$ cat src/rtl/serial_rx_pkg.sv
// Shared defaults and helpers for the serial receive queue.
package serial_rx_pkg;

    localparam int DATA_W_DEF  = 8;
    localparam int DEPTH_DEF   = 8;
    localparam int BIT_DIV_DEF = 10;
    localparam int DROP_CNT_W  = 8;

    function automatic int len_width(input int depth);
        return $clog2(depth + 1);
    endfunction

endpackage

$ cat src/rtl/serial_rx_fifo.sv
// Synchronous first-word fall-through FIFO with extra-MSB pointers.
module serial_rx_fifo
    import serial_rx_pkg::*;
#(
    parameter int DATA_W = DATA_W_DEF,
    parameter int DEPTH  = DEPTH_DEF
) (
    input  logic                          clock,
    input  logic                          reset,
    input  logic                          push,
    input  logic [DATA_W-1:0]             push_data,
    input  logic                          pop,
    output logic [DATA_W-1:0]             head,
    output logic                          empty,
    output logic                          full,
    output logic [len_width(DEPTH)-1:0]   len,
    output logic                          push_drop
);

    localparam int AW = $clog2(DEPTH);
    localparam int PW = AW + 1;
    localparam int LW = len_width(DEPTH);

    logic [DATA_W-1:0] r_mem [DEPTH];
    logic [PW-1:0]     r_wr_ptr;
    logic [PW-1:0]     r_rd_ptr;
    logic [PW-1:0]     w_diff;
    logic              w_pop_ok;
    logic              w_push_ok;

    // A pop on a full FIFO frees the slot the simultaneous push needs.
    assign w_pop_ok  = pop && !empty;
    assign w_push_ok = push && (!full || pop);
    assign push_drop = push && full && !pop;

    assign empty = (r_wr_ptr == r_rd_ptr);
    assign full  = (r_wr_ptr[AW] != r_rd_ptr[AW]) &&
                   (r_wr_ptr[AW-1:0] == r_rd_ptr[AW-1:0]);
    assign w_diff = r_wr_ptr - r_rd_ptr;
    assign len    = LW'(w_diff);
    assign head   = r_mem[r_rd_ptr[AW-1:0]];

    // Storage and pointer update.
    always_ff @(posedge clock) begin
        if (reset) begin
            r_wr_ptr <= '0;
            r_rd_ptr <= '0;
            for (int i = 0; i < DEPTH; i++) begin
                r_mem[i] <= '0;
            end
        end else begin
            if (w_push_ok) begin
                r_mem[r_wr_ptr[AW-1:0]] <= push_data;
                r_wr_ptr                <= r_wr_ptr + PW'(1);
            end
            if (w_pop_ok) begin
                r_rd_ptr <= r_rd_ptr + PW'(1);
            end
        end
    end

endmodule

$ cat src/rtl/serial_rx_queue.sv
// Serial-to-word deserialiser feeding a FIFO; bit sampling on an internal tick.
// Optional drop counter enabled by defining SERIAL_RX_DROP_COUNT_EN.
module serial_rx_queue
    import serial_rx_pkg::*;
#(
    parameter int DATA_W  = DATA_W_DEF,
    parameter int DEPTH   = DEPTH_DEF,
    parameter int BIT_DIV = BIT_DIV_DEF
) (
    input  logic                          clock,
    input  logic                          reset,
    input  logic                          data_serial,
    input  logic                          write_serial,
    input  logic                          dequeue,
    output logic [DATA_W-1:0]             data_out,
    output logic                          empty,
    output logic                          full,
    output logic [len_width(DEPTH)-1:0]   fifo_len,
    output logic                          status_busy,
    output logic                          overflow
`ifdef SERIAL_RX_DROP_COUNT_EN
    ,
    output logic [DROP_CNT_W-1:0]         drop_count
`endif
);

    localparam int DIV_W = (BIT_DIV > 1) ? $clog2(BIT_DIV) : 1;
    localparam int CNT_W = $clog2(DATA_W);

    logic [DIV_W-1:0]  r_div_cnt;
    logic [CNT_W-1:0]  r_bit_cnt;
    logic [DATA_W-1:0] r_shreg;
    logic              r_word_done;
    logic              r_overflow;
    logic              w_bit_tick;
    logic              w_shift;
    logic              w_last_bit;
    logic              w_push_drop;
    logic [DATA_W-1:0] w_shreg_next;

    assign w_bit_tick   = (r_div_cnt == DIV_W'(BIT_DIV - 1));
    assign w_shift      = w_bit_tick && write_serial;
    assign w_last_bit   = (r_bit_cnt == CNT_W'(DATA_W - 1));
    assign w_shreg_next = {r_shreg[DATA_W-2:0], data_serial};
    assign status_busy  = (r_bit_cnt != '0);
    assign overflow     = r_overflow;

    // Bit-tick divider.
    always_ff @(posedge clock) begin
        if (reset || w_bit_tick) begin
            r_div_cnt <= '0;
        end else begin
            r_div_cnt <= r_div_cnt + DIV_W'(1);
        end
    end

    // Shift register; the completed word stays in r_shreg during the push cycle.
    always_ff @(posedge clock) begin
        if (reset) begin
            r_shreg     <= '0;
            r_bit_cnt   <= '0;
            r_word_done <= 1'b0;
        end else begin
            r_word_done <= 1'b0;
            if (w_shift) begin
                r_shreg <= w_shreg_next;
                if (w_last_bit) begin
                    r_bit_cnt   <= '0;
                    r_word_done <= 1'b1;
                end else begin
                    r_bit_cnt <= r_bit_cnt + CNT_W'(1);
                end
            end
        end
    end

    // Overflow pulse is registered on the edge that rejected the word.
    always_ff @(posedge clock) begin
        if (reset) begin
            r_overflow <= 1'b0;
        end else begin
            r_overflow <= w_push_drop;
        end
    end

`ifdef SERIAL_RX_DROP_COUNT_EN
    logic [DROP_CNT_W-1:0] r_drop_count;
    assign drop_count = r_drop_count;

    // Saturating count of dropped words.
    always_ff @(posedge clock) begin
        if (reset) begin
            r_drop_count <= '0;
        end else if (w_push_drop && (r_drop_count != {DROP_CNT_W{1'b1}})) begin
            r_drop_count <= r_drop_count + DROP_CNT_W'(1);
        end
    end
`endif

    serial_rx_fifo #(
        .DATA_W (DATA_W),
        .DEPTH  (DEPTH)
    ) u_fifo (
        .clock     (clock),
        .reset     (reset),
        .push      (r_word_done),
        .push_data (r_shreg),
        .pop       (dequeue),
        .head      (data_out),
        .empty     (empty),
        .full      (full),
        .len       (fifo_len),
        .push_drop (w_push_drop)
    );

endmodule
$ cat config.mk
export PLATFORM = ihp-sg13g2
export DESIGN_NAME = serial_rx_queue
export DESIGN_NICKNAME = d
export VERILOG_FILES = /design/src/rtl/serial_rx_pkg.sv /design/src/rtl/serial_rx_fifo.sv /design/src/rtl/serial_rx_queue.sv
export SDC_FILE = /design/constraint.sdc
export NUM_CORES = 1
export LEC_CHECK = 0
export BUFFER_PORTS_ARGS = -buffer_cell sg13g2_buf_2
export CORE_MARGIN = 24
export CORE_UTILIZATION = 56
export CTS_BUF_LIST = sg13g2_buf_4 sg13g2_buf_8
export CTS_CLUSTER_SIZE = 5
export DETAILED_ROUTE_END_ITERATION = 10
export GPL_TIMING_DRIVEN = 0
export HOLD_SLACK_MARGIN = 0.05
export PLACE_DENSITY = 0.79
export SLEW_MARGIN = 20
export SYNTH_ARGS = -nofsm -noshare
export SYNTH_HDL_FRONTEND = slang
export SYNTH_SLANG_ARGS = --single-unit
$ cat constraint.sdc
create_clock -name clock -period 1.35 [get_ports clock]
set_clock_uncertainty 0.15 [all_clocks]
set_input_delay 0 -clock clock [delete_from_list [all_inputs] [get_ports clock]]
set_output_delay 0 -clock clock [all_outputs]
set_load 0.005 [all_outputs]
$ cat ihp-sg13g2_excerpts/config.mk
# From ihp-sg13g2/config.mk (excerpt)
# The design's config.mk overrides what is set with ?=.
export DONT_USE_CELLS += \
sg13g2_lgcp_1 \
sg13g2_sighold \
sg13g2_slgcp_1 \
sg13g2_dfrbp_2
export CORE_MARGIN ?= 17.5
export PLACE_DENSITY ?= 0.65
export MIN_ROUTING_LAYER    ?= Metal2
export MAX_ROUTING_LAYER    ?= Metal5
$ cat ihp-sg13g2_excerpts/tech.lef
# From ihp-sg13g2/lef/sg13g2_tech.lef (excerpt)
LAYER Metal2
  TYPE ROUTING ;
  DIRECTION VERTICAL ;
  PITCH 0.48 ;
  WIDTH 0.20 ;
END Metal2
LAYER Metal3
  TYPE ROUTING ;
  DIRECTION HORIZONTAL ;
  PITCH 0.42 ;
  WIDTH 0.20 ;
END Metal3
LAYER Metal4
  TYPE ROUTING ;
  DIRECTION VERTICAL ;
  PITCH 0.48 ;
  WIDTH 0.20 ;
END Metal4
LAYER Metal5
  TYPE ROUTING ;
  DIRECTION HORIZONTAL ;
  PITCH 0.42 ;
  WIDTH 0.20 ;
END Metal5
# From ihp-sg13g2/lef/sg13g2_stdcell.lef (excerpt)
SITE CoreSite
  CLASS CORE ;
  SIZE 0.48 BY 3.78 ;
END CoreSite
$ cat ihp-sg13g2_excerpts/setRC.tcl
# From ihp-sg13g2/setRC.tcl (excerpt)
# kohm/um and pF/um, for estimates until the routed wires are extracted.
set_layer_rc -layer Metal2 -resistance 2.53519E-03 -capacitance 1.69121E-04
set_layer_rc -layer Metal3 -resistance 1.54329E-03 -capacitance 1.82832E-04
set_layer_rc -layer Metal4 -resistance 6.31424E-04 -capacitance 1.66454E-04
set_layer_rc -layer Metal5 -resistance 6.84051E-04 -capacitance 8.57431E-05
set_wire_rc -signal -resistance 2.07259E-03 -capacitance 1.73072E-04
set_wire_rc -clock -resistance 2.48603E-03 -capacitance 1.44812E-04
$ cat ihp-sg13g2_excerpts/cells.lib
/* Excerpt of the cell library that the flow read, with its values unchanged. It holds, for a
   selection of cell families, the type with the most instances after synthesis of the first run. It
   also covers part of the worst setup path after layout of the first run. Some of that path's arcs
   have their delay table, with only the index points near the path's slews and loads. Where several
   tables fit an arc's edges, the slowest sets its delay; tables that set no delay on this path are
   left out. The other tables are samples, cut to their first index points. Other cells, attributes
   and tables are omitted. */
/* ihp-sg13g2/lib/sg13g2_stdcell_typ_1p20V_25C.lib */
library (sg13g2_stdcell_typ_1p20V_25C) {
  delay_model : table_lookup;
  capacitive_load_unit (1,pf);
  leakage_power_unit : "1pW";
  time_unit : "1ns";
  voltage_unit : "1V";
  nom_temperature : 25;
  nom_voltage : 1.2;
  operating_conditions (sg13g2_stdcell_typ_1p20V_25C) {
    process : 1;
    temperature : 25;
    voltage : 1.2;
  }
  lu_table_template (TIMING_DELAY_7x7ds1) {
    variable_1 : input_net_transition;
    variable_2 : total_output_net_capacitance;
  }
  power_lut_template (passive_POWER_7x1ds1) {
    variable_1 : input_transition_time;
  }
  cell (sg13g2_buf_1) {
    area : 7.2576;
    pin (X) {
      direction : "output";
      function : "A";
      timing () {
        related_pin : "A";
        timing_sense : positive_unate;
        timing_type : combinational;
        cell_rise (TIMING_DELAY_7x7ds1) {
          index_1 ("0.0966, 0.174, 0.3294");
          index_2 ("0.001, 0.0234");
          values ( \
            "0.0829743, 0.149228", \
            "0.103788, 0.170779", \
            "0.132908, 0.202704" \
          );
        }
      }
    }
    pin (A) {
      direction : "input";
      capacitance : 0.00226339;
    }
  }
  cell (sg13g2_dfrbpq_1) {
    area : 48.9888;
    cell_leakage_power : 510.516;
    pin (Q) {
      direction : "output";
      function : "IQ";
    }
    pin (CLK) {
      direction : "input";
      capacitance : 0.00276968;
      internal_power () {
        rise_power (passive_POWER_7x1ds1) {
          index_1 ("0.0186, 0.0966");
          values ( \
            "0.0110468, 0.0106605" \
          );
        }
      }
    }
    pin (D) {
      direction : "input";
      capacitance : 0.00141962;
    }
    pin (RESET_B) {
      direction : "input";
      capacitance : 0.00508666;
    }
    ff (IQ,IQN) {
      clear : "RESET_B'";
      clocked_on : "CLK";
      next_state : "D";
    }
  }
  cell (sg13g2_dfrbpq_2) {
    area : 50.8032;
    pin (Q) {
      direction : "output";
      function : "IQ";
      timing () {
        related_pin : "CLK";
        timing_sense : non_unate;
        timing_type : rising_edge;
        cell_rise (TIMING_DELAY_7x7ds1) {
          index_1 ("0.0186, 0.0966");
          index_2 ("0.001, 0.0468");
          values ( \
            "0.167479, 0.239245", \
            "0.205028, 0.276785" \
          );
        }
      }
    }
    pin (CLK) {
      direction : "input";
      capacitance : 0.00277906;
    }
    pin (D) {
      direction : "input";
      capacitance : 0.00142328;
    }
    pin (RESET_B) {
      direction : "input";
      capacitance : 0.00513072;
    }
    ff (IQ,IQN) {
      clear : "RESET_B'";
      clocked_on : "CLK";
      next_state : "D";
    }
  }
  cell (sg13g2_mux2_1) {
    area : 18.144;
    cell_leakage_power : 246.339;
    pin (X) {
      direction : "output";
      function : "(!S*A0)+(S*A1)";
    }
    pin (A0) {
      direction : "input";
      capacitance : 0.00278055;
    }
    pin (A1) {
      direction : "input";
      capacitance : 0.00288461;
    }
    pin (S) {
      direction : "input";
      capacitance : 0.00505031;
    }
  }
  cell (sg13g2_nand2_1) {
    area : 7.2576;
    cell_leakage_power : 81.2456;
    pin (Y) {
      direction : "output";
      function : "!(A*B)";
    }
    pin (A) {
      direction : "input";
      capacitance : 0.00288593;
    }
    pin (B) {
      direction : "input";
      capacitance : 0.00297812;
    }
  }
  cell (sg13g2_nor2b_1) {
    area : 9.072;
    cell_leakage_power : 130.258;
    pin (Y) {
      direction : "output";
      function : "!(A+!B_N)";
    }
    pin (A) {
      direction : "input";
      capacitance : 0.00292348;
    }
    pin (B_N) {
      direction : "input";
      capacitance : 0.00226593;
    }
  }
  cell (sg13g2_or4_1) {
    area : 14.5152;
    pin (X) {
      direction : "output";
      function : "(A+B+C+D)";
      timing () {
        related_pin : "A";
        timing_sense : positive_unate;
        timing_type : combinational;
        cell_rise (TIMING_DELAY_7x7ds1) {
          index_1 ("0.0186, 0.0966");
          index_2 ("0.001, 0.0234");
          values ( \
            "0.06755, 0.137191", \
            "0.11063, 0.180118" \
          );
        }
      }
    }
    pin (A) {
      direction : "input";
      capacitance : 0.00258785;
    }
    pin (B) {
      direction : "input";
      capacitance : 0.00249715;
    }
    pin (C) {
      direction : "input";
      capacitance : 0.00246439;
    }
    pin (D) {
      direction : "input";
      capacitance : 0.00238229;
    }
  }
  cell (sg13g2_xor2_1) {
    area : 14.5152;
    pin (X) {
      direction : "output";
      function : "(A^B)";
      timing () {
        related_pin : "A";
        timing_sense : positive_unate;
        timing_type : combinational;
        when : "!B";
        cell_rise (TIMING_DELAY_7x7ds1) {
          index_1 ("0.0186, 0.0966");
          index_2 ("0.001, 0.0234");
          values ( \
            "0.0718354, 0.20564", \
            "0.108702, 0.241829" \
          );
        }
      }
    }
    pin (A) {
      direction : "input";
      capacitance : 0.00574527;
    }
    pin (B) {
      direction : "input";
      capacitance : 0.00513561;
    }
  }
}
# Word level (Yosys, flattened, before mapping)
# Memory sizes are Yosys's and may differ from the RTL's. A register that Yosys moved wholly into a read port is not among the register bits.
# Cells that the tools add are included.
word_totals:
  memories: 1
  input_bits: 5
  ramBits: 64
  latchBits: 0
  regBits: 25
  rom_bits: 0
mem_list:
  columns: ["memory", "words", "width", "rd", "rd_ports_with_merged_regs", "write_ports", "line", "source"]
  rows:
  - ["u_fifo.r_mem", 8, 8, 1, 1, 8, "serial_rx_fifo.sv:24", "logic [DATA_W-1:0] r_mem [DEPTH];"]
classes:
  n_bitwise: 1
  n_eq_ne: 5
  multipliers: 0
  reduce_logical: 14
  n_mux: 12
  shifts: 0
  addsub: 5
  div: 0
  order_cmp: 0
op_table:
  columns: ["op", "n"]
  rows:
  - ["$add A4 B1 Y4 const B", 3]
  - ["$mux W3", 4]
  - ["$mux W8", 1]
  - ["$reduce_or A8 Y1", 1]
  - ["$mux W1", 7]
  - ["$logic_and A1 B1 Y1", 6]
  - ["$eq A4 B4 Y1", 1]
  - ["$eq A4 B4 Y1 const B", 1]
  - ["$sub A4 B4 Y4", 1]
  - ["$add A3 B1 Y3 const B", 1]
  - ["$eq A3 B3 Y1", 1]
  - ["$eq A3 B3 Y1 const B", 1]
  - ["$logic_not A1 Y1", 3]
  - ["$reduce_bool A3 Y1", 1]
  - ["$logic_or A1 B1 Y1", 2]
  - ["$reduce_or A2 Y1", 1]
  - ["$ne A1 B1 Y1", 1]
  - ["$not A1 Y1", 1]

# Logic depth before layout (Yosys ltp)
# Gate-level depths: netlist of the first run.
depth:
  ltp_word: 10
  depth_mapped: 8
  mapped_depth_nobuf: 5

# Hierarchy
# A second synthesis of the first run with hierarchy kept.
unflattened:
  hier_cells: 417
  area_unflattened_um2: 8857.9
modules_own_cells:
  columns: ["mod", "area_each_um2", "n_inst", "seq_area_each_um2", "cells_per_inst"]
  rows:
  - ["serial_rx_fifo", 7426.3, 1, 3674.2, 348]
  - ["serial_rx_queue", 1431.5, 1, 832.8, 69]

# Worst setup path after synthesis of the first run
# No wires, ideal clock.
synth_timing:
  path_type: "reg2reg"
  start: "register u_fifo.r_wr_ptr[1]"
  end: "memory u_fifo.r_mem[3][0] (netlist bit)"
  path_slack_ns: -0.082
  t_required_ns: 1.082
  setup_time_ns: 0.118
  stages_incl_launch_ff: 8
  t_arrival_ns: 1.164
  cell_sequence: "dfrbpq_1 buf_16 xor2_1 or4_1 nand4_1 or3_1 buf_8 mux2_1"
synth_rtl:
  columns: ["element", "line", "source"]
  rows:
  - ["start, declared", "serial_rx_fifo.sv:25", "logic [PW-1:0] r_wr_ptr;"]
  - ["start signal, assigned", "serial_rx_fifo.sv:54", "r_wr_ptr <= r_wr_ptr + PW'(1);"]
  - ["end, declared", "serial_rx_fifo.sv:24", null]

# The excerpt's cells in the synthesized netlist of the first run
synth_cell_usage:
  columns: ["lib_cell", "n", "area_um2"]
  rows:
  - ["dfrbpq_1", 92, 4507.0]
  - ["mux2_1", 48, 870.9]
  - ["nor2b_1", 47, 426.4]
  - ["nand2_1", 47, 341.1]
  - ["buf_1", 25, 181.4]
  - ["xor2_1", 8, 116.1]
  - ["or4_1", 1, 14.5]
  - ["other types (24)", 164, 2052.0]
  - ["all cells", 432, 8509.5]

# Slew, load and delay along the final worst setup path of the first run
# With extracted wires. A load is pins plus wire; the timer also models wire resistance, so a delay can differ from the table's value at that load.
layout_path_start:
  path_type: "reg2reg"
  launch_clk_at_ns: 0.3358
layout_arcs:
  columns: ["lib_cell", "arc", "edges", "input_wire_delay_ns", "input_transition_ns", "fanout", "load_pF", "cell_delay_ns", "out_arrival_ns"]
  rows:
  - ["dfrbpq_2", "CLK->Q", "rise->rise", 0.0000, 0.0369, 5, 0.0249, 0.2136, 0.5493]
  - ["xor2_1", "A->X", "rise->rise", 0.0004, 0.0622, 2, 0.0138, 0.1685, 0.7182]
  - ["buf_1", "A->X", "rise->rise", 0.0002, 0.1381, 1, 0.0046, 0.1049, 0.8233]
  - ["or4_1", "A->X", "rise->rise", 0.0000, 0.0328, 3, 0.0220, 0.1404, 0.9637]
  - ["nand4_1", "A->Y", "rise->fall", 0.0004, 0.0995, 2, 0.0070, 0.1341, 1.0982]
  - ["or3_1", "C->X", "fall->fall", 0.0000, 0.1230, 1, 0.0106, 0.1814, 1.2797]
  - ["buf_8", "A->X", "fall->fall", 0.0001, 0.0565, 8, 0.0633, 0.1025, 1.3823]
  - ["mux2_1", "S->X", "fall->rise", 0.0009, 0.0390, 1, 0.0059, 0.1395, 1.5228]
layout_capture:
  t_arrival_ns: 1.5228
  t_required_ns: 1.4155
  path_slack_ns: -0.1073

==> results of run 1 <==
## area by class of cell
cell class,instances,area share [%]
Multi-Input combinational cell,279,33.72
Tie cell,92,6.230
Clock inverter,15,0.7618
Timing Repair Buffer,90,8.820
Sequential cell,92,42.19
Inverter,21,1.067
Buffer,32,3.555
Clock buffer,17,3.657
## power groups by stage
stage               clock (mW)  sequential [mW]  combinational [mW]
detailed placement           0             3.73              0.0875
floorplan                    0             3.73              0.0610
global route              1.76             3.69               0.122
CTS                       1.66             3.69              0.0999
finish                    1.65             3.69               0.109
global placement             0             3.73              0.0787
## worst max-delay path by stage
stage | slack (ns) | endpoint | cells after the start
2_1_floorplan | -0.03 | u_fifo.r_mem[3][0] | 7
3_5_place_dp | -0.50 | u_fifo.r_mem[7][3] | 10
4_1_cts | -0.07 | fifo_len[3] | 8
6_report | -0.11 | u_fifo.r_mem[3][3] | 7
5_1_grt | -0.20 | fifo_len[3] | 7
3_3_place_gp | -0.15 | u_fifo.r_mem[7][6] | 8
## routing by layer
metal | GRT usage [%] | share of wire (%)
Metal5 | 0 | 0.012
Metal3 | 11.78 | 41
Metal4 | 0.2774 | 4.8
Metal2 | 20.30 | 54
## cells in the mapped netlist (all sizes together)
library cell  instances  area, um^2
tiehi                 1       7.258
or3                   3       38.10
nand2b               13       117.9
a21o                  2       25.40
nor2                 18       130.6
nor4                  1       21.77
nor3                  6       61.69
a21oi                20       181.4
nor2b                47       426.4
and2                  2       18.14
inv                  21       114.3
nand3                 7       63.50
or4                   1       14.52
xnor2                12       174.2
mux4                 16       609.6
mux2                 48       870.9
dfrbpq               92        4507
nand4                 3       32.66
and4                  1       14.52
a22oi                 1       10.85
nand3b                2       25.40
o21ai                20       181.4
xor2                  8       116.1
buf                  39       393.7
nand2                48       352.0
## timing repair
action                     4_1_cts  5_1_grt
gates resized for setup         48       36
hold buffers                     6        0
hold endpoints to repair        47        0
setup buffers                   28       17
setup endpoints to repair       93       86
pin swaps                       13       16
## worst reg2reg max path: cells and delay by family (launching register included)
kind	cells	stage delay (ns)
XOR/XNOR	1	0.17
buffers and inverters	2	0.21
flip-flops	1	0.21
multiplexers	1	0.14
AND/OR/NAND/NOR	3	0.45
## metrics by stage
step | power [mW] | utilization (%) | TNS [ns] | hold slack (ns)
after detailed placement | 3.819 | 66.00 | -26.39 | 0.05272
final | 5.447 | 74.43 | -4.146 | 0.08004
after global routing | 5.570 | 74.43 | -7.880 | 0.08543
after floorplan | 3.792 | - | -0.2653 | -0.04424
after global placement | 3.810 | 64.89 | -6.454 | 0.02677
after CTS | 5.446 | 73.07 | -2.073 | 0.07008
## state kept, by name, indices dropped and copies added (netlist names), named ones only
| register | cells |
|---|---|
| u_fifo.r_mem | 64 |
| r_shreg | 8 |
| r_div_cnt | 4 |
| u_fifo.r_rd_ptr | 4 |
| u_fifo.r_wr_ptr | 4 |
| r_bit_cnt | 3 |
| overflow | 1 |
| r_word_done | 1 |
## logic make-up (layout without fill, tap and decap cells)
logic type,Yosys count,after routing,synth area share (%)
mux,64,64,17.40
other cells,1,92,0.08529
compound gates,43,43,4.690
xor+xnor,20,20,3.412
simple gates,152,152,15.48
flops,92,92,52.96
buf+inv,60,175,5.970
==> impl_metrics.toml, run 1 <==
[worst_setup_path]
startpoint_type = "register"
cpPeakStageDelay_ns = 0.21
cp-end-kind = "register"
critical_path.max_fanout = 8
reg2reg_depth = 7
r2r-end = "u_fifo.r_mem[3][3]"
path_cells = "xor2_1 > buf_1 > or4_1 > nand4_1 > or3_1 > buf_8 > mux2_1"
regToRegSetupSlack_ns = -0.11
cp_top_family = "simple AND/OR/NAND/NOR gates"
crit_type = "register to register"
regToRegStartpoint = "u_fifo.r_rd_ptr[1]"
cp.buffers_inverters = 2
worst_ep_arrival_time_ns = 1.52
crit_required_ns = 1.42
critPathLaunch = "u_fifo.r_rd_ptr[1]"
critPathSlowestCell = "dfrbpq_2"

[die]
n_tap_cell = 0
core_mm2 = 0.01440
die_area_mm2 = 0.02933
ios = 21
num_rows = 31
start_util_pct = 59.10
die_h_um = 171.3
die_w_um = 171.3

[timing]
rsz0062_at_grt = "yes"
hold_viol = 0
setup_slack_ns = -0.1073
setup_viol = 76
drv_fanout = 1
slew_viol_final = 0
fin_crit_ns = 1.457
min_period_over_period_pct = 108.0
tightest_slew_ns = 0.2602
slew-limit-headroom_pct = 89.62
fmax_mhz = 686.2

[placement]
io_buffers = 19
hpwl_um = 11950
place_area_mm2 = 0.009504
place_ws_ns = -0.4996
dp_cells = 564
gp_congestion = 0.4477

[clocking]
cts.path.max_buffers = 2
cts-root-buf = "buf_4"
cts_tree = "done"
clock_latency_ns = 0.34
cts_sinks = 92
cts_buffers = 17
ctsHtreeMaxLevel = 4
clk_pin_slew_ns = 0.04

[route]
vias = 3646
viasPerCell = 5.715
ant_nets = 0
wl_metal3_um = 7085
wl_metal2_um = 9321
wl_metal4_um = 834
drtIter0Drc = 257
drcViolationCount = 0
wl_per_cell_um = 27.03
wirelength_um = 17250
drtPass1Iterations = 4

[synth]
synth_seq_cells = 92
yosysWarnings = 1
ys_seq_area_share_pct = 52.96
avgSynthCellArea_um2 = 19.70
synthCells = 432
yosysUniqueCellTypes = 31
synthesis.area_mm2 = 0.008510

[power]
peakVddDrop_v = 0.009945
switching_share_pct = 14.66
clock_power_share_pct = 30.2
p_int_mw = 4.648
comb_power_share_pct = 2.0
p_leak_nw = 300.8
power_frac_seq_pct = 67.8
switchingPower_mw = 0.7987
powerDensity_mw_per_mm2 = 508.2

[cells_and_area]
multi_input_area_mm2 = 0.003614
final_common_cell = "tiehi"
fillCellCount = 599
final_cell_mix = "92 x tiehi, 84 x dfrbpq_1, 67 x buf_1, 48 x mux2_1, 45 x nor2b_1"
seqCellArea_mm2 = 0.004521
area_delta_synth_final_pct = 25.95
diodes = 0
drive_gt1_share_pct = 16.61
final_area_mm2 = 0.01072
instances_no_fill = 638
nNetsFinal = 630

[worst_hold_path]
whs_path_depth = 4
hold_start = "data_serial"
hold_end = "r_shreg[0]"
worstHoldPathType = "primary input to register"

[status]
violations = "max-fanout violations, negative setup slack"
status = "finished with violations"

[global_route]
grt_pass1_vias = 3660
antenna_found_initial = 0
grt_overflow_total = 0
grt_max_degree = 17
grt_pass1_wl_um = 25570
grt_use_total_pct = 7.841

[job]
drv_cap = 0
Note: power is estimated with default switching activity, not from simulation.
==> run 2, diff against run 1 <==
CELL_PAD_IN_SITES_DETAIL_PLACEMENT = 0   (was default)
CELL_PAD_IN_SITES_GLOBAL_PLACEMENT = 2   (was default)
CORE_ASPECT_RATIO = 1.75   (was default)
CORE_UTILIZATION = 40   (was 56)
PLACE_DENSITY = default   (was 0.79)
PLACE_DENSITY_LB_ADDON = 0.1   (was default)
==> impl_metrics.toml, run 2 (synthesized netlist as in run 1, its figures left out) <==
[worst_setup_path]
crit_required_ns = 1.30
cp-end-kind = "register"
reg2reg_depth = 7
regToRegSetupSlack_ns = -0.06
worst_ep_arrival_time_ns = 1.36
startpoint_type = "register"
crit_type = "register to register"
regToRegStartpoint = "u_fifo.r_wr_ptr[3]"
r2r-end = "u_fifo.r_mem[2][6]"
critical_path.max_fanout = 8

[route]
viasPerCell = 5.442
ant_nets = 0
drtIter0Drc = 146
wirelength_um = 16920
vias = 3461
drcViolationCount = 0
drtPass1Iterations = 4
wl_per_cell_um = 26.61

[timing]
slew-limit-headroom_pct = 87.90
fin_crit_ns = 1.406
setup_slack_ns = -0.05599
rsz0062_at_grt = "yes"
slew_viol_final = 0
fmax_mhz = 711.2
min_period_over_period_pct = 104.1
tightest_slew_ns = 0.3034
drv_fanout = 1
setup_viol = 51
timing.hold.ws_ns = 0.06642
fin_setup_tns_ns = -1.295
hold_viol = 0

[die]
die_h_um = 241.0
ios = 21
n_tap_cell = 0
num_rows = 50
die_area_mm2 = 0.03813
die_w_um = 158.3
core_mm2 = 0.02077
start_util_pct = 40.96

[global_route]
grt_pass1_vias = 3653
antenna_found_initial = 0
grt_max_degree = 17
grt_use_total_pct = 6.354
grt_overflow_total = 0
grt_pass1_wl_um = 26090

[clocking]
clock_latency_ns = 0.23
cts_tree = "done"
cts_sinks = 92
cts.path.max_buffers = 2
cts-root-buf = "buf_8"
ctsHtreeMaxLevel = 4
cts_buffers = 17
clk_pin_slew_ns = 0.03

[cells_and_area]
top_regs = "u_fifo.r_mem: 64 flops, r_shreg: 8 flops"
largest_reg_flops = 64
drive_gt1_share_pct = 15.72
nNetsFinal = 628
final_area_mm2 = 0.01069
top_register = "u_fifo.r_mem"
final_common_cell = "tiehi"
area_delta_synth_final_pct = 25.59
diodes = 0
final_cell_mix = "92 x tiehi, 83 x dfrbpq_1, 63 x buf_1, 48 x mux2_1, 44 x nor2b_1"
final_util_pct = 51.44
fillCellCount = 1223

[power]
peakVddDrop_v = 0.008817
p_leak_nw = 678.1
powerDensity_mw_per_mm2 = 515.5
fin_total_pwr_mw = 5.509

[status]
violations = "max-fanout violations, negative setup slack"
status = "finished with violations"

[placement]
io_buffers = 19
hpwl_um = 12540
place_area_mm2 = 0.009504
gp_congestion = 0.5011

[worst_hold_path]
hold_end = "u_fifo.r_mem[3][6]"
whs_path_depth = 4
hold_start = "reset"
worstHoldPathType = "primary input to register"

[job]
drv_cap = 0
==> run 2: timing repair <==
item | in CTS | in global routing
pin swaps | 33 | 17
setup buffers | 34 | 14
setup endpoints to repair | 96 | 89
hold buffers | 4 | 0
hold endpoints to repair | 26 | 0
resized for setup | 49 | 35
==> run 2: metrics by stage <==
stage	setup WS, ns	std cells
floorplan	-0.03316	523
CTS	-0.08083	629
detailed placement	-0.4924	564
global placement	-0.2002	542
global route	-0.1537	636
finish	-0.05599	636
==> run 2: worst max-delay path by stage <==
stage / to / startpoint
after detailed placement: u_fifo.r_wr_ptr[3] / u_fifo.r_wr_ptr[1]
after global placement: data_out[5] / register
after floorplan: u_fifo.r_mem[3][0] / u_fifo.r_wr_ptr[2]
final: u_fifo.r_mem[2][6] / u_fifo.r_wr_ptr[3]
after global routing: u_fifo.r_mem[3][1] / u_fifo.r_wr_ptr[3]
after CTS: u_fifo.r_mem[5][4] / u_fifo.r_wr_ptr[2]
==> run 2: where the power goes <==
part / internal [mW] / switching (mW) / total (mW)
Sequential: 3.69 / 0.00287 / 3.70
Combinational: 0.0286 / 0.0767 / 0.105
Clock: 0.952 / 0.755 / 1.71
==> run 2: area by class of cell <==
type                       count  area (um^2)  area share (%)
tie                           92        667.7           6.248
clock inverter                15        81.65          0.7640
inverter                      21        116.1           1.087
clock buffer                  17        401.0           3.752
multi-input combinational    279         3567           33.38
buffer                        33        419.1           3.922
sequential                    92         4523           42.33
timing repair buffer          87        910.8           8.523
==> run 2: worst max-delay path: stages, from the launching register on <==
cell	delay [ns]
dfrbpq_2	0.20
xnor2_1	0.13
nor2_1	0.24
nand2_2	0.16
buf_1	0.10
a21o_1	0.11
buf_4	0.10
o21ai_1	0.09
==> run 2: routing by layer <==
metal   track usage [%]  part of all wire (%)  wire, um
Metal5                0                 0.053         9
Metal2            17.59                    62     10460
Metal4          0.09389                   2.4       400
Metal3            8.622                    36      6052
==> run 3, diff against run 2 <==
PLACE_DENSITY_LB_ADDON = 0.2   (was 0.1)
==> impl_metrics.toml, run 3 (synthesized netlist as in run 1, its figures left out) <==
[cells_and_area]
fillCellCount = 1220
final_common_cell = "tiehi"
diodes = 0
area_delta_synth_final_pct = 26.33
top_register = "u_fifo.r_mem"
final_cell_mix = "92 x tiehi, 83 x dfrbpq_1, 61 x buf_1, 48 x mux2_1, 45 x nor2b_1"
final_area_mm2 = 0.01075
multi_input_area_mm2 = 0.003594
nNetsFinal = 632
drive_gt1_share_pct = 17.34
largest_reg_flops = 64
top_regs = "u_fifo.r_mem: 64 flops, r_shreg: 8 flops"
seqCellArea_mm2 = 0.004523

[status]
violations = "max-fanout violations, negative setup slack"
status = "finished with violations"

[clocking]
ctsHtreeMaxLevel = 4
clk_pin_slew_ns = 0.03
cts_sinks = 92
cts.path.max_buffers = 2
clock_latency_ns = 0.23
cts_tree = "done"
cts_buffers = 17
cts-root-buf = "buf_8"

[worst_setup_path]
regToRegStartpoint = "u_fifo.r_rd_ptr[2]"
regToRegSetupSlack_ns = -0.005
crit_required_ns = 1.31
startpoint_type = "register"
reg2reg_depth = 7
worst_ep_arrival_time_ns = 1.32
cp-end-kind = "register"
crit_type = "register to register"
critical_path.max_fanout = 8
r2r-end = "u_fifo.r_mem[1][3]"

[global_route]
grt_overflow_total = 0
grt_use_total_pct = 6.118
antenna_found_initial = 0
grt_pass1_wl_um = 25230
grt_pass1_vias = 3653
grt_max_degree = 17

[power]
comb_power_share_pct = 2.0
peakVddDrop_v = 0.007834
fin_total_pwr_mw = 5.491
switchingPower_mw = 0.8115
p_int_mw = 4.679
power_frac_seq_pct = 67.3
p_leak_nw = 675.3
clock_power_share_pct = 30.6
powerDensity_mw_per_mm2 = 510.8
switching_share_pct = 14.78

[die]
n_tap_cell = 0
die_w_um = 158.3
core_mm2 = 0.02077
die_h_um = 241.0
start_util_pct = 40.96
ios = 21
die_area_mm2 = 0.03813
num_rows = 50

[placement]
hpwl_um = 12120
gp_congestion = 0.4837
place_area_mm2 = 0.009504
io_buffers = 19
place_ws_ns = -0.5357

[route]
wirelength_um = 16500
drcViolationCount = 0
vias = 3432
viasPerCell = 5.363
drtIter0Drc = 161
ant_nets = 0
drtPass1Iterations = 4
wl_per_cell_um = 25.78

[timing]
setup_viol = 4
rsz0062_at_grt = "yes"
slew-limit-headroom_pct = 88.41
timing.hold.ws_ns = 0.1477
tightest_slew_ns = 0.2905
drv_fanout = 1
fin_crit_ns = 1.355
fin_setup_tns_ns = -0.01232
min_period_over_period_pct = 100.4
setup_slack_ns = -0.005498
fmax_mhz = 737.7
hold_viol = 0
slew_viol_final = 0

[worst_hold_path]
hold_start = "u_fifo.r_mem[2][5]"
worstHoldPathType = "register to register"
hold_end = "u_fifo.r_mem[2][5]"
whs_path_depth = 2

[job]
drv_cap = 0
[run 3: how the worst max path moves through the flow]
| stage | startpoint | to | slack, ns | cells after the start |
|---|---|---|---|---|
| floorplan | u_fifo.r_wr_ptr[2] | u_fifo.r_mem[3][0] | -0.03 | 7 |
| CTS | u_fifo.r_wr_ptr[1] | u_fifo.r_mem[3][2] | -0.06 | 8 |
| global placement | register | data_out[1] | -0.19 | 5 |
| global route | u_fifo.r_rd_ptr[2] | u_fifo.r_mem[1][3] | -0.13 | 7 |
| detailed placement | u_fifo.r_wr_ptr[1] | u_fifo.r_wr_ptr[3] | -0.54 | 10 |
| finish | u_fifo.r_rd_ptr[2] | u_fifo.r_mem[1][3] | -0.005 | 7 |
[run 3: through the flow]
| stage | instances | util, % |
|---|---|---|
| final | 640 | 51.75 |
| after floorplan | 523 | - |
| after detailed placement | 564 | 45.75 |
| after global placement | 542 | 44.98 |
| after global routing | 640 | 51.75 |
| after CTS | 624 | 50.10 |
[run 3: critical path, stage by stage, from the launching register on]
cell and delay (ns):
dfrbpq_2 0.20, xor2_1 0.12, buf_2 0.10, nor3_2 0.17
nand2_2 0.13, nand3_1 0.10, buf_8 0.11, mux2_1 0.16
[run 3: final cells by class]
| cell class | count | area share, % |
|---|---|---|
| Clock inverter | 15 | 0.7595 |
| Inverter | 21 | 1.063 |
| Sequential cell | 92 | 42.08 |
| Buffer | 33 | 3.764 |
| Timing Repair Buffer | 91 | 8.962 |
| Multi-Input combinational cell | 279 | 33.43 |
| Clock buffer | 17 | 3.730 |
| Tie cell | 92 | 6.211 |
[run 3: power groups by stage]
stage | clock network [mW] | logic [mW] | registers, mW
3_3_place_gp | 0 | 0.0842 | 3.73
4_1_cts | 1.73 | 0.110 | 3.69
3_5_place_dp | 0 | 0.0937 | 3.73
6_report | 1.68 | 0.112 | 3.70
2_1_floorplan | 0 | 0.0610 | 3.73
5_1_grt | 1.83 | 0.129 | 3.69
[run 3: layer usage]
| metal | wire [um] | share of wire (%) | track usage (%) | vias up |
|---|---|---|---|---|
| Metal1 | - | - | - | 1845 |
| Metal2 | 10160 | 62 | 16.70 | 1549 |
| Metal3 | 6002 | 36 | 8.396 | 38 |
| Metal4 | 339 | 2.1 | 0.2112 | 0 |
| Metal5 | 0 | 0 | 0 | - |
[run 3: timing repair]
item,CTS,global route
endpoints found under the hold margin,28,0
hold buffers,7,0
setup endpoints to repair,95,79
setup buffers,28,20
pin swaps,14,24
resized for setup,43,45
gates cloned,0,0
